**src/rtl/ft245_tx_fifo_hsk_pkg.sv**
```systemverilog
// rtl/ft245_tx_fifo_hsk_pkg.sv - shared FT245 TX FIFO definitions: FSM encodings and default depth
package ft245_tx_fifo_hsk_pkg;

    localparam int FT245_DEPTH_WIDTH_DEF = 4;

    typedef enum logic [1:0] {
        ST_IDLE    = 2'd0,
        ST_REQ     = 2'd1,
        ST_RELEASE = 2'd2
    } tx_state_e;

endpackage

```
**src/rtl/ft245_tx_fifo_hsk_mem.sv**
```systemverilog
// rtl/ft245_tx_fifo_hsk_mem.sv - byte storage for the FT245 TX FIFO: one write port, async read port
module ft245_tx_fifo_mem #(
    parameter int DEPTH_WIDTH = 4
) (
    input  logic                   in_clk,
    input  logic                   wr_en,
    input  logic [DEPTH_WIDTH-1:0] wr_addr,
    input  logic [7:0]             wr_data,
    input  logic [DEPTH_WIDTH-1:0] rd_addr,
    output logic [7:0]             rd_data
);

    logic [7:0] mem [1 << DEPTH_WIDTH];

    always_ff @(posedge in_clk) begin
        if (wr_en) begin
            mem[wr_addr] <= wr_data;
        end
    end

    assign rd_data = mem[rd_addr];

endmodule

```
**src/rtl/ft245_tx_fifo_hsk.sv**
```systemverilog
// rtl/ft245_tx_fifo_hsk.sv - TX FIFO feeding an FT245 controller over a four-phase req/ack handshake
// Optional sticky drop flag enabled by defining FT245_TX_FIFO_OVERFLOW_FLAG_EN.
module ft245_tx_fifo_hsk
    import ft245_tx_fifo_hsk_pkg::*;
#(
    parameter int DEPTH_WIDTH = FT245_DEPTH_WIDTH_DEF
) (
    input  logic                 in_clk,
    input  logic                 in_rst,
    input  logic                 in_wr_en,
    input  logic [7:0]           in_wr_data,
    output logic                 out_full,
    output logic                 out_empty,
    output logic [DEPTH_WIDTH:0] out_level,
    output logic                 out_tx_hsk_req,
    input  logic                 in_tx_hsk_ack,
    output logic [7:0]           out_tx_data,
    output logic                 out_overflow
);

    localparam logic [DEPTH_WIDTH:0] DEPTH_LVL = {1'b1, {DEPTH_WIDTH{1'b0}}};

    tx_state_e              state, state_next;
    logic [DEPTH_WIDTH-1:0] wr_ptr, rd_ptr;
    logic [DEPTH_WIDTH:0]   level;
    logic                   req_q, req_next;
    logic [7:0]             data_q;
    logic [7:0]             rd_data;
    logic                   wr_accept;
    logic                   pop;

    assign out_full       = (level == DEPTH_LVL);
    assign out_empty      = (level == '0);
    assign out_level      = level;
    assign out_tx_hsk_req = req_q;
    assign out_tx_data    = data_q;

    // A write against a full FIFO is dropped even if a pop frees a slot on the same edge.
    assign wr_accept = in_wr_en && !out_full;

    ft245_tx_fifo_mem #(
        .DEPTH_WIDTH(DEPTH_WIDTH)
    ) u_mem (
        .in_clk  (in_clk),
        .wr_en   (wr_accept && !in_rst),
        .wr_addr (wr_ptr),
        .wr_data (in_wr_data),
        .rd_addr (rd_ptr),
        .rd_data (rd_data)
    );

    always_comb begin
        state_next = state;
        req_next   = req_q;
        pop        = 1'b0;
        case (state)
            ST_IDLE: begin
                if (!out_empty) begin
                    pop        = 1'b1;
                    req_next   = 1'b1;
                    state_next = ST_REQ;
                end
            end
            ST_REQ: begin
                if (in_tx_hsk_ack) begin
                    req_next   = 1'b0;
                    state_next = ST_RELEASE;
                end
            end
            ST_RELEASE: begin
                if (!in_tx_hsk_ack) begin
                    state_next = ST_IDLE;
                end
            end
            default: begin
                req_next   = 1'b0;
                state_next = ST_IDLE;
            end
        endcase
    end

    always_ff @(posedge in_clk) begin
        if (in_rst) begin
            state  <= ST_IDLE;
            wr_ptr <= '0;
            rd_ptr <= '0;
            level  <= '0;
            req_q  <= 1'b0;
            data_q <= 8'h00;
        end else begin
            state <= state_next;
            req_q <= req_next;
            if (pop) begin
                data_q <= rd_data;
                rd_ptr <= rd_ptr + DEPTH_WIDTH'(1);
            end
            if (wr_accept) begin
                wr_ptr <= wr_ptr + DEPTH_WIDTH'(1);
            end
            case ({wr_accept, pop})
                2'b10:   level <= level + (DEPTH_WIDTH+1)'(1);
                2'b01:   level <= level - (DEPTH_WIDTH+1)'(1);
                default: level <= level;
            endcase
        end
    end

`ifdef FT245_TX_FIFO_OVERFLOW_FLAG_EN
    logic overflow_q;

    always_ff @(posedge in_clk) begin
        if (in_rst) begin
            overflow_q <= 1'b0;
        end else if (in_wr_en && out_full) begin
            overflow_q <= 1'b1;
        end
    end

    assign out_overflow = overflow_q;
`else
    assign out_overflow = 1'b0;
`endif

endmodule
```
**config.mk**
```make
export PLATFORM = asap7
export DESIGN_NAME = ft245_tx_fifo_hsk
export DESIGN_NICKNAME = d
export VERILOG_FILES = /design/src/rtl/ft245_tx_fifo_hsk_pkg.sv /design/src/rtl/ft245_tx_fifo_hsk_mem.sv /design/src/rtl/ft245_tx_fifo_hsk.sv
export SDC_FILE = /design/constraint.sdc
export NUM_CORES = 1
export LEC_CHECK = 0
export ABC_AREA = 1
export ABC_CLOCK_PERIOD_IN_PS = 414
export BUFFER_PORTS_ARGS = -buffer_cell BUFx2_ASAP7_75t_R
export CORE_MARGIN = 1.5
export CORE_UTILIZATION = 45
export CORNER = TC
export DETAILED_ROUTE_END_ITERATION = 12
export HOLD_SLACK_MARGIN = 8.0
export SLEW_MARGIN = 20
export SYNTH_ARGS = -nofsm -noshare
export SYNTH_HDL_FRONTEND = slang
export SYNTH_SLANG_ARGS = --single-unit
```
**constraint.sdc**
```tcl
# times in ps, capacitances in fF
create_clock -name in_clk -period 414 [get_ports in_clk]
set_clock_uncertainty 15 [all_clocks]
set_input_delay 82.8 -clock in_clk [delete_from_list [all_inputs] [get_ports in_clk]]
set_output_delay 82.8 -clock in_clk [all_outputs]
set_load 5 [all_outputs]
```
==> summary.md, run 1 <==
| Metric | Value |
|---|---|
| Drt drc | 0 |
| CTS root buf | BUFx4 |
| M4 wire length | 102 um |
| RSZ-0062 raised after global routing | no |
| Synth Register Bits | 152 |
| # setup viols final | 0 |
| Period utilization | 90.5% |
| Die Y | 18.9 um |
| CTS tree | built |
| Routed wl M3 | 1010 um |
| Die width | 18.9 um |
| P&R area growth vs syn | 5.76% |
| Hold Violations, Final | 0 |
| Tot Pwr | 1.75 mW |
| CP Data Arrival Time | 429 ps |
| Top layer in use | M5 |
| Vias per Instance | 6.81 |
| Starting Density | 45.8% |
| Final min period | 374 ps |
| Via Count | 7018 |
| Most frequent cells in the layout | 159 x INVx1, 152 x DFFHQNx1, 123 x OAI21x1 |
| Gpl congestion | 0.562 |
| GRT overflow | 0 |
| Pwr Density | 14600 nW/um2 |
| Core ar. | 249 um2 |
| Status | finished clean |
| Worst setup EP type | flop |
| Initial DRC count | 126 |
| CP Data Required Time | 469 ps |
| Buffers on Ports | 27 |
| Synth warnings | 1 |
| Seq/Total Area, Yosys | 38.9% |
| Slew @ Worst Pin | 202 ps |
| Slew margin rel. | 36.8% |
| Routed wire length per instance | 2.04 um |
| Worst hold path type | primary input to flop |
| Worst-Skew Late Latency | 85 ps |
| Slew Limit Fails | 0 |
| Post-Syn Nets | 897 |
| Number of library cell types mapped by synthesis | 30 |
| Die area | 358 um2 |
| Syn Area/Cell | 0.129 um2 |
| Vias in the first global route | 6231 |
| Routed wire length | 2100 um |
| Final #Nets | 914 |
| M2 Wirelength | 958 um |
| Main flop type after synthesis | DFFHQNx1 |
| Max VDD drop | 6130 uV |
| Antenna cells | 0 |
| Row cnt | 58 |
| Mapped Cells | 884 |
| CTS sink cnt | 152 |
| Clock-pin slew on the worst setup and hold paths | 17 ps |
| LEAKAGE | 108 nW |
| Commonest non-fill, non-tap cell in the layout | INVx1 |
| CTS H-tree lvls | 4 |
| Setup_tns | 0 ps |
| Final ANT Viol Nets | 0 |
| HPWL after DPL | 1440 um |
| FMAX | 2670 MHz |
| Crit Path Class | flop to flop |
| Clock buffer depth | 2 |
| Fill count | 1263 |
| All-layer global routing usage | 7.17% |
| Boundary pin count | 29 |
| Crit path launch type | flop |
| First-pass GRT wire length | 3260 um |
| TritonRoute pass-1 iters | 4 |
| CP Max Fanout | 16 |
| Synthesized cell area | 114 um2 |
| Ratio of cells with drive above 1 in the final layout | 22.2% |
| Synth async-reset ratio | 0% |
| Max Cap Viol | 0 |
| Largest net degree at the start of global routing | 29 |
| Num CTS Buffers | 17 |
==> cell usage after synthesis (13+ instances only) <==
cell      number  area (um2)
DFFHQNx1     152        44.3
BUFx2         34        2.48
AOI21x1       19        2.22
NAND2x2       29        4.23
NOR2x1        20        1.75
NAND2x1      115        10.1
INVx1        159        6.95
OR3x1         22        1.92
AOI221x1      13        2.65
BUFx6f        17        2.48
OA21x2        59        6.02
AO21x1        61        5.34
OAI21x1      123        14.3
==> per-layer routing <==
layer	global-route usage, %	up-vias
M1	-	2855
M2	17.8	3887
M3	14.1	242
M4	1.41	34
M5	1.59	0
M6	0	0
M7	0	-
==> flip-flops by register name, indices dropped and copies added, names as in the netlist <==
name	count
out_tx_hsk_req	1
out_level	5
out_tx_data	8
wr_ptr	4
rd_ptr	4
u_mem.mem	128
state	2
==> path summary, 6_finish.rpt <==
path / from / endpoint / slack (ps) / cells past startpoint
max: out_level[2] / u_mem.mem[15][6] / 40 / 8
min: in_tx_hsk_ack / state[1] / 16 / 3
max reg2reg: out_level[2] / u_mem.mem[15][6] / 40 / 8
min reg2reg: u_mem.mem[11][6] / u_mem.mem[11][6] / 38 / 1
==> logic make-up after synthesis <==
family	Yosys count	synth area share [%]
DFF	152	38.9
xor gates and xnor gates	4	0.563
adders and majority gates	1	0.179
buffers and inverters	228	13.7
other	1	0.0384
and+or+nand+nor	199	17.0
AOI/OAI and AO/OA	299	29.6
==> power breakdown <==
group	internal (mW)	switching, mW	leakage [nW]
Sequential	0.574	0.0458	34.1
Clock	0.275	0.186	8.88
Combinational	0.300	0.374	64.7
Total	1.15	0.605	108
==> timing repair <==
action | CTS | global route
setup buffers | 0 | 0
setup endpoints to repair | 0 | 0
hold buffers | 6 | 1
resized for setup | 0 | 0
hold endpoints to repair | 6 | 1
==> per-stage QoR <==
stage | setup slack (ps) | hold WS (ps) | std cells | utilization, % | cell area [um2]
after floorplan | 72.4 | 35.6 | 884 | - | 114
after global placement | 45.0 | 38.5 | 991 | 45.7 | 114
after detailed placement | 40.5 | 37.7 | 991 | 45.7 | 114
after CTS | 40.5 | 9.27 | 1029 | 48.4 | 120
after global routing | 28.3 | 13.4 | 1030 | 48.5 | 120
final | 39.5 | 15.8 | 1030 | 48.5 | 120
==> area by class of cell <==
cell class	instances	area, um2	area share, %
clock inverter	8	1.01	0.835
timing repair buffer	65	5.42	4.50
tie	1	0.0437	0.0363
sequential	152	44.3	36.8
tap	116	3.38	2.81
clock buffer	24	5.23	4.35
multi-input combinational	503	54.0	44.8
inverter	161	7.09	5.88
==> worst max-delay path, stage by stage, from the launching register on <==
cell and delay [ps]:
DFFHQNx1 74, NAND2x2 25, NOR2x2 17, AOI21x1 34, AND3x4 40, INVx2 12
OR3x1 81, NAND2x1 29, OA21x2 26
Note: power is estimated with default switching activity, not from simulation.
==> run 2, diff against run 1 <==
--- a/config.mk
+++ b/config.mk
@@ -16,4 +16,6 @@
 export SLEW_MARGIN = 20
 export SYNTH_ARGS = -nofsm -noshare
 export SYNTH_HDL_FRONTEND = slang
+export SYNTH_HIERARCHICAL = 1
+export SYNTH_MINIMUM_KEEP_SIZE = 0
 export SYNTH_SLANG_ARGS = --single-unit
==> summary.md, run 2 <==
| Metric | Value |
|---|---|
| CTS tree | built |
| Max VDD drop | 7230 uV (+18%) |
| Final #Nets | 871 (-4.7%) |
| Drt drc | 0 (unchanged) |
| # setup viols final | 0 (unchanged) |
| Synth top area cells | DFFHQNx1 39%, NAND2x1 15%, OA21x2 13% |
| CP Cell Sequence | NAND2x1 > NOR2x2 > AOI21x1 > INVx4 > NAND2x2 > INVx4 > FAx1 > INVx1 > FAx1 > XOR2x2 > AND3x1 > NOR2x1 > AOI21x1 |
| Clock buffer depth | 2 (unchanged) |
| Routed wire length | 2210 um (+5.2%) |
| FMAX | 2550 MHz (-4.5%) |
| Worst reg2reg setup slack | 22 ps (-18 ps) |
| Synthesized cell area | 112 um2 (-1.3%) |
| Slew @ Worst Pin | 131 ps (-71.0 ps) |
| GRT overflow | 0 (unchanged) |
| Hold EP | state[1] |
| Crit Path Class | flop to flop |
| Row cnt | 58 (unchanged) |
| TritonRoute pass-1 iters | 2 (-2) |
| Slew Limit Fails | 0 (unchanged) |
| P&R area growth vs syn | 6.08% |
| Crit path launch type | flop |
| Post-Syn Nets | 864 (-3.7%) |
| Number of library cell types mapped by synthesis | 29 (-3.3%) |
| Worst setup EP type | flop |
| Die Y | 18.8 um (-0.55%) |
| CTS sink cnt | 152 (unchanged) |
| Core ar. | 247 um2 (-0.68%) |
| Commonest non-fill, non-tap cell in the layout | NAND2x1 |
| Die width | 18.8 um (-0.55%) |
| Main flop type after synthesis | DFFHQNx1 |
| Boundary pin count | 29 (unchanged) |
| Starting Density | 45.5% (-0.29 points) |
| Slew margin rel. | 59.0% (+22 points) |
| Vias per Instance | 7.12 (+4.4%) |
| Num CTS Buffers | 17 (unchanged) |
| Initial DRC count | 100 (-21%) |
| Dominant cell by count in the synthesized netlist | NAND2x1 |
| Via Count | 7002 (-0.23%) |
| First-pass GRT wire length | 3430 um (+5.3%) |
| Fill count | 1207 (-4.4%) |
| Gpl congestion | 0.536 (-4.6%) |
| Reg2Reg Launch Point | out_level[0] |
| Largest Register | u_mem/mem |
| Final min period | 392 ps (+17.8 ps) |
| Period utilization | 94.8% (+4.3 points) |
| CTS H-tree lvls | 4 (unchanged) |
| CP Max Fanout | 5 (-11) |
| Max Cap Viol | 0 (unchanged) |
| All-layer global routing usage | 7.73% (+0.56 points) |
| Vias in the first global route | 6551 (+5.1%) |
| Synth async-reset ratio | 0% (unchanged) |
| Pwr Density | 14800 nW/um2 (+1.5%) |
| Number of flip-flops in the largest register | 128 (unchanged) |
| PnR worst setup slack | 21.7 ps (-17.8 ps) |
| Mapped Cells | 850 (-3.8%) |
| R2r worst-path depth | 13 (+5) |
| Worst hold path type | primary input to flop |
| # resized after CTS | 0 (unchanged) |
| Reg-to-Reg End | out_level[3] |
| Hold Startpoint | in_tx_hsk_ack |
| Slowest cell delay on critical path | 70 ps (-11 ps) |
| Setup_tns | 0 ps (unchanged) |
| CP Data Arrival Time | 451 ps (+21 ps) |
| Status | finished clean |
| LEAKAGE | 113 nW (+4.5%) |
| Area of the multi-input gates | 60.2 um2 (+12%) |
| Worst-Skew Late Latency | 85 ps (about the same) |
| Syn Area/Cell | 0.132 um2 (+2.6%) |
| Antenna cells | 0 (unchanged) |
| Hold Crit Depth | 3 (unchanged) |
| DP Worst Slack | 17.2 ps (-23.3 ps) |
| CTS root buf | BUFx4 |
| CP Data Required Time | 472 ps (+3 ps) |
| Synth warnings | 33 (+32) |
| Reg area | 44.3 um2 (unchanged) |
| Most frequent cells in the layout | 188 x NAND2x1, 152 x DFFHQNx1, 139 x OA21x2 |
| Seq/Total Area, Yosys | 39.4% (+0.51 points) |
| Largest net degree at the start of global routing | 58 (+100%) |
| Die area | 354 um2 (-1.1%) |
| Synth Register Bits | 152 (unchanged) |
| RSZ-0062 raised after global routing | no |
| Buffers on Ports | 27 (unchanged) |
| HPWL after DPL | 1460 um (+0.89%) |
| Cell taking the most area after synthesis | DFFHQNx1 |
| Area share of the largest cell type after synthesis | 39.4% (+0.51 points) |
| Hold Violations, Final | 0 (unchanged) |
| Commonest cells post-synth | 188 x NAND2x1, 152 x DFFHQNx1, 139 x OA21x2 |
| Slowest-stage cell, CP | DFFHQNx1 |
| Final ANT Viol Nets | 0 (unchanged) |
| Routed wire length per instance | 2.25 um (+10%) |
| Clock-pin slew on the worst setup and hold paths | 16 ps (-2 ps) |
| Ratio of cells with drive above 1 in the final layout | 31.9% (+9.7 points) |
[run 2: changes by cell type after synthesis, sizes merged, moves of 19 or more]
cell and change:
AOI21 +77, INV -113, OR3 -19, AND2 +22
AO21 -31, OAI21 -86, NAND2 +61, OA21 +80
[run 2: area by class of cell]
cell class              count  area share, %
clock inverters             4          0.245
multi-input cells         594           50.5
well taps                 116           2.84
inverters                  48           1.96
clock buffers              26           4.28
tie cells                   1         0.0367
repair buffers             43           2.96
flip-flops and latches    152           37.2
[run 2: kinds of logic after synthesis]
family | synth area share (%)
AO/OA/AOI/OAI | 28.9
XOR/XNOR | 0.571
adder cells (fa/ha/maj) | 0.363
buffers and inverters | 6.94
flip-flops | 39.4
other | 0.0389
AND/OR/NAND/NOR | 23.7
[run 2: per-stage QoR]
stage / util, % / hold WS [ps] / cell area (um2) / total power, mW / std cells
floorplan: - / 48.3 / 112 / 1.27 / 850
global placement: 46.1 / 49.8 / 114 / 1.35 / 953
detailed placement: 46.1 / 49.8 / 114 / 1.36 / 953
CTS: 48.3 / 14.0 / 119 / 1.77 / 984
global route: 48.3 / 12.5 / 119 / 1.82 / 984
finish: 48.3 / 16.8 / 119 / 1.76 / 984
[run 2: repair_timing]
item | 4_1_cts | 5_1_grt
endpoints found under the hold margin | 2 | 0
endpoints found under the setup margin | 0 | 0
hold buffers | 1 | 0
setup buffers | 0 | 0
[run 2: metal layers]
metal	vias to the layer above	wire [um]	part of all wire (%)	GRT usage (%)
M7	-	0	0	0
M4	42	128	5.8	1.50
M2	3860	993	45	19.5
M3	311	1050	48	15.0
M1	2789	-	-	-
M5	0	38	1.7	1.66
M6	0	0	0	0
[run 2: worst max path at each step]
stage | from | endpoint | slack [ps] | cells after the start
after floorplan | out_level[3] | out_level[3] | 13 | 13
final | out_level[0] | out_level[3] | 22 | 13
after CTS | out_level[0] | out_level[3] | 21 | 13
after global placement | out_level[0] | out_level[3] | 26 | 13
after detailed placement | out_level[0] | out_level[3] | 17 | 13
after global routing | out_level[0] | out_level[3] | 9 | 13
[run 2: worst max-delay path, delay by kind of cell, from the launching register on]
kind / cells / cell delay (ps)
and+or+nand+nor: 5 / 109
DFF: 1 / 70
adders and majority gates: 2 / 61
buffers and inverters: 3 / 55
AOI/OAI and AO/OA: 2 / 37
xor gates and xnor gates: 1 / 31
[run 2: power breakdown]
| part | leakage, nW | switching (mW) | internal, mW | total, mW |
|---|---|---|---|---|
| logic | 71.7 | 0.432 | 0.284 | 0.716 |
| clock network | 7.83 | 0.167 | 0.255 | 0.422 |
| registers | 33.0 | 0.0551 | 0.570 | 0.625 |
==> run 3, diff against run 2 <==
--- a/config.mk
+++ b/config.mk
@@ -11,6 +11,7 @@
 export CORE_MARGIN = 1.5
 export CORE_UTILIZATION = 45
 export CORNER = TC
+export CTS_BUF_LIST = BUFx16f_ASAP7_75t_R
 export DETAILED_ROUTE_END_ITERATION = 12
 export HOLD_SLACK_MARGIN = 8.0
 export SLEW_MARGIN = 20
==> summary.md, run 3 (synthesis gave the netlist of run 2 again) <==
| Metric | Value |
|---|---|
| Worst setup EP type | flop |
| Share of the core filled with cells | 48.8% (+0.53 points) |
| Number of flip-flops in the largest register | 128 (unchanged) |
| Final #Nets | 870 (-0.11%) |
| Die Y | 18.8 um (unchanged) |
| CP Max Fanout | 5 (unchanged) |
| PnR worst setup slack | 22.9 ps (+1.26 ps) |
| Setup_tns | 0 ps (unchanged) |
| Boundary pin count | 29 (unchanged) |
| Worst-Skew Late Latency | 62 ps (-23 ps) |
| Largest Register | u_mem/mem |
| Gr busiest metal | M2 |
| Max Cap Viol | 0 (unchanged) |
| Routed wire length | 2210 um (about the same) |
| Crit path launch type | flop |
| Area of the multi-input gates | 60.2 um2 (unchanged) |
| Hold Crit Depth | 2 (-1) |
| First-pass GRT wire length | 3440 um (+0.12%) |
| # setup viols final | 0 (unchanged) |
| Final ANT Viol Nets | 0 (unchanged) |
| Most frequent cells in the layout | 188 x NAND2x1, 152 x DFFHQNx1, 139 x OA21x2 |
| GR Layer Usage M4 | 1.70% (+0.20 points) |
| Grt M3 use | 15.1% (+0.060 points) |
| Via Count | 7104 (+1.5%) |
| FMAX | 2560 MHz (+0.32%) |
| Initial DRC count | 107 (+7.0%) |
| Vias per Instance | 7.23 (+1.6%) |
| Buffers on Ports | 27 (unchanged) |
| Starting Density | 45.5% (unchanged) |
| Vias in the first global route | 6546 (-0.076%) |
| Pwr Density | 15400 nW/um2 (+3.9%) |
| CP Data Arrival Time | 424 ps (-26 ps) |
| CTS H-tree lvls | 4 (unchanged) |
| Num CTS Buffers | 17 (unchanged) |
| Core ar. | 247 um2 (unchanged) |
| Crit Path Class | flop to flop |
| RSZ-0062 raised after global routing | no |
| GRT overflow | 0 (unchanged) |
| Die width | 18.8 um (unchanged) |
| Max VDD drop | 7320 uV (+1.2%) |
| Die area | 354 um2 (unchanged) |
| Largest net degree at the start of global routing | 58 (unchanged) |
| Gpl congestion | 0.536 (unchanged) |
| Commonest non-fill, non-tap cell in the layout | NAND2x1 |
| Slew Limit Fails | 0 (unchanged) |
| TritonRoute pass-1 iters | 2 (unchanged) |
| CTS Hold Bufs | 0 (-1) |
| P&R area growth vs syn | 7.25% |
| Status | finished clean |
| Final min period | 391 ps (-1.26 ps) |
| Fill count | 1192 (-1.2%) |
| CTS sink cnt | 152 (unchanged) |
| Row cnt | 58 (unchanged) |
| All-layer global routing usage | 7.75% (+0.022 points) |
| Period utilization | 94.5% (-0.30 points) |
| Postcts setup bufs | 0 (unchanged) |
| HPWL after DPL | 1460 um (unchanged) |
| CTS tree | built |
| CP Data Required Time | 447 ps (-25 ps) |
| LEAKAGE | 115 nW (+2.2%) |
| # resized after CTS | 0 (unchanged) |
| Worst hold path type | primary input to flop |
| Ratio of cells with drive above 1 in the final layout | 31.7% (-0.19 points) |
| DP Worst Slack | 17.2 ps (unchanged) |
| Reg area | 44.3 um2 (unchanged) |
| Routed wire length per instance | 2.25 um (about the same) |
| CTS root buf | BUFx16f |
| Hold Violations, Final | 0 (unchanged) |
| Drt drc | 0 (unchanged) |
| Antenna cells | 0 (unchanged) |
| M2 Use GR | 19.5% (about the same) |
| Clock buffer depth | 2 (unchanged) |
| Clock-pin slew on the worst setup and hold paths | 12 ps (-4 ps) |
| Final Hold Slack | 30.7 ps (+13.8 ps) |
| R2r worst-path depth | 13 (unchanged) |
| Slew @ Worst Pin | 136 ps (+5.03 ps) |
| Slew margin rel. | 57.5% (-1.6 points) |
[run 3: cell count changes in the layout (fill, tap and decap cells not counted), sizes merged]
cell  delta
BUF      -8
INV      +7
[run 3: cell type report]
type | instances | share of cell area, %
Clock buffer | 19 | 5.06
Clock inverter | 11 | 0.568
Inverter | 48 | 1.93
Multi-Input combinational cell | 594 | 50.0
Sequential cell | 152 | 36.8
Tap cell | 116 | 2.81
Tie cell | 1 | 0.0363
Timing Repair Buffer | 42 | 2.87
[run 3: metrics by stage]
step / instance area, um2 / std cells / power (mW)
2_1_floorplan: 112 / 850 / 1.27
6_report: 121 / 983 / 1.85
3_5_place_dp: 114 / 953 / 1.36
5_1_grt: 121 / 983 / 1.91
3_3_place_gp: 114 / 953 / 1.35
4_1_cts: 121 / 983 / 1.86
[run 3: path summary, 6_finish.rpt]
check                                startpoint               to  slack, ps
worst max-delay path               out_level[0]     out_level[3]         23
worst min-delay path                     in_rst     out_level[3]         31
worst max register to register     out_level[0]     out_level[3]         23
worst min register to register  u_mem/mem[6][7]  u_mem/mem[6][7]         51
[run 3: power by group]
part	total [mW]	internal [mW]	switching [mW]
registers	0.628	0.573	0.0549
clock network	0.510	0.320	0.190
logic	0.715	0.284	0.431
[run 3: routing by layer]
layer	vias to the layer above	part of all wire (%)	wire length [um]
M1	2787	-	-
M2	3970	45	992
M3	307	48	1050
M4	40	5.8	129
M5	0	1.6	35
M6	0	0	0
M7	-	0	0
[run 3: worst max-delay path, stage by stage, from the launching register on]
cell      delay (ps)
DFFHQNx1          69
NAND2x1           31
NOR2x2            18
AOI21x1           24
INVx4             15
NAND2x2           17
INVx4             13
FAx1              31
INVx1             27
FAx1              30
XOR2x2            31
AND3x1            27
NOR2x1            15
AOI21x1           12
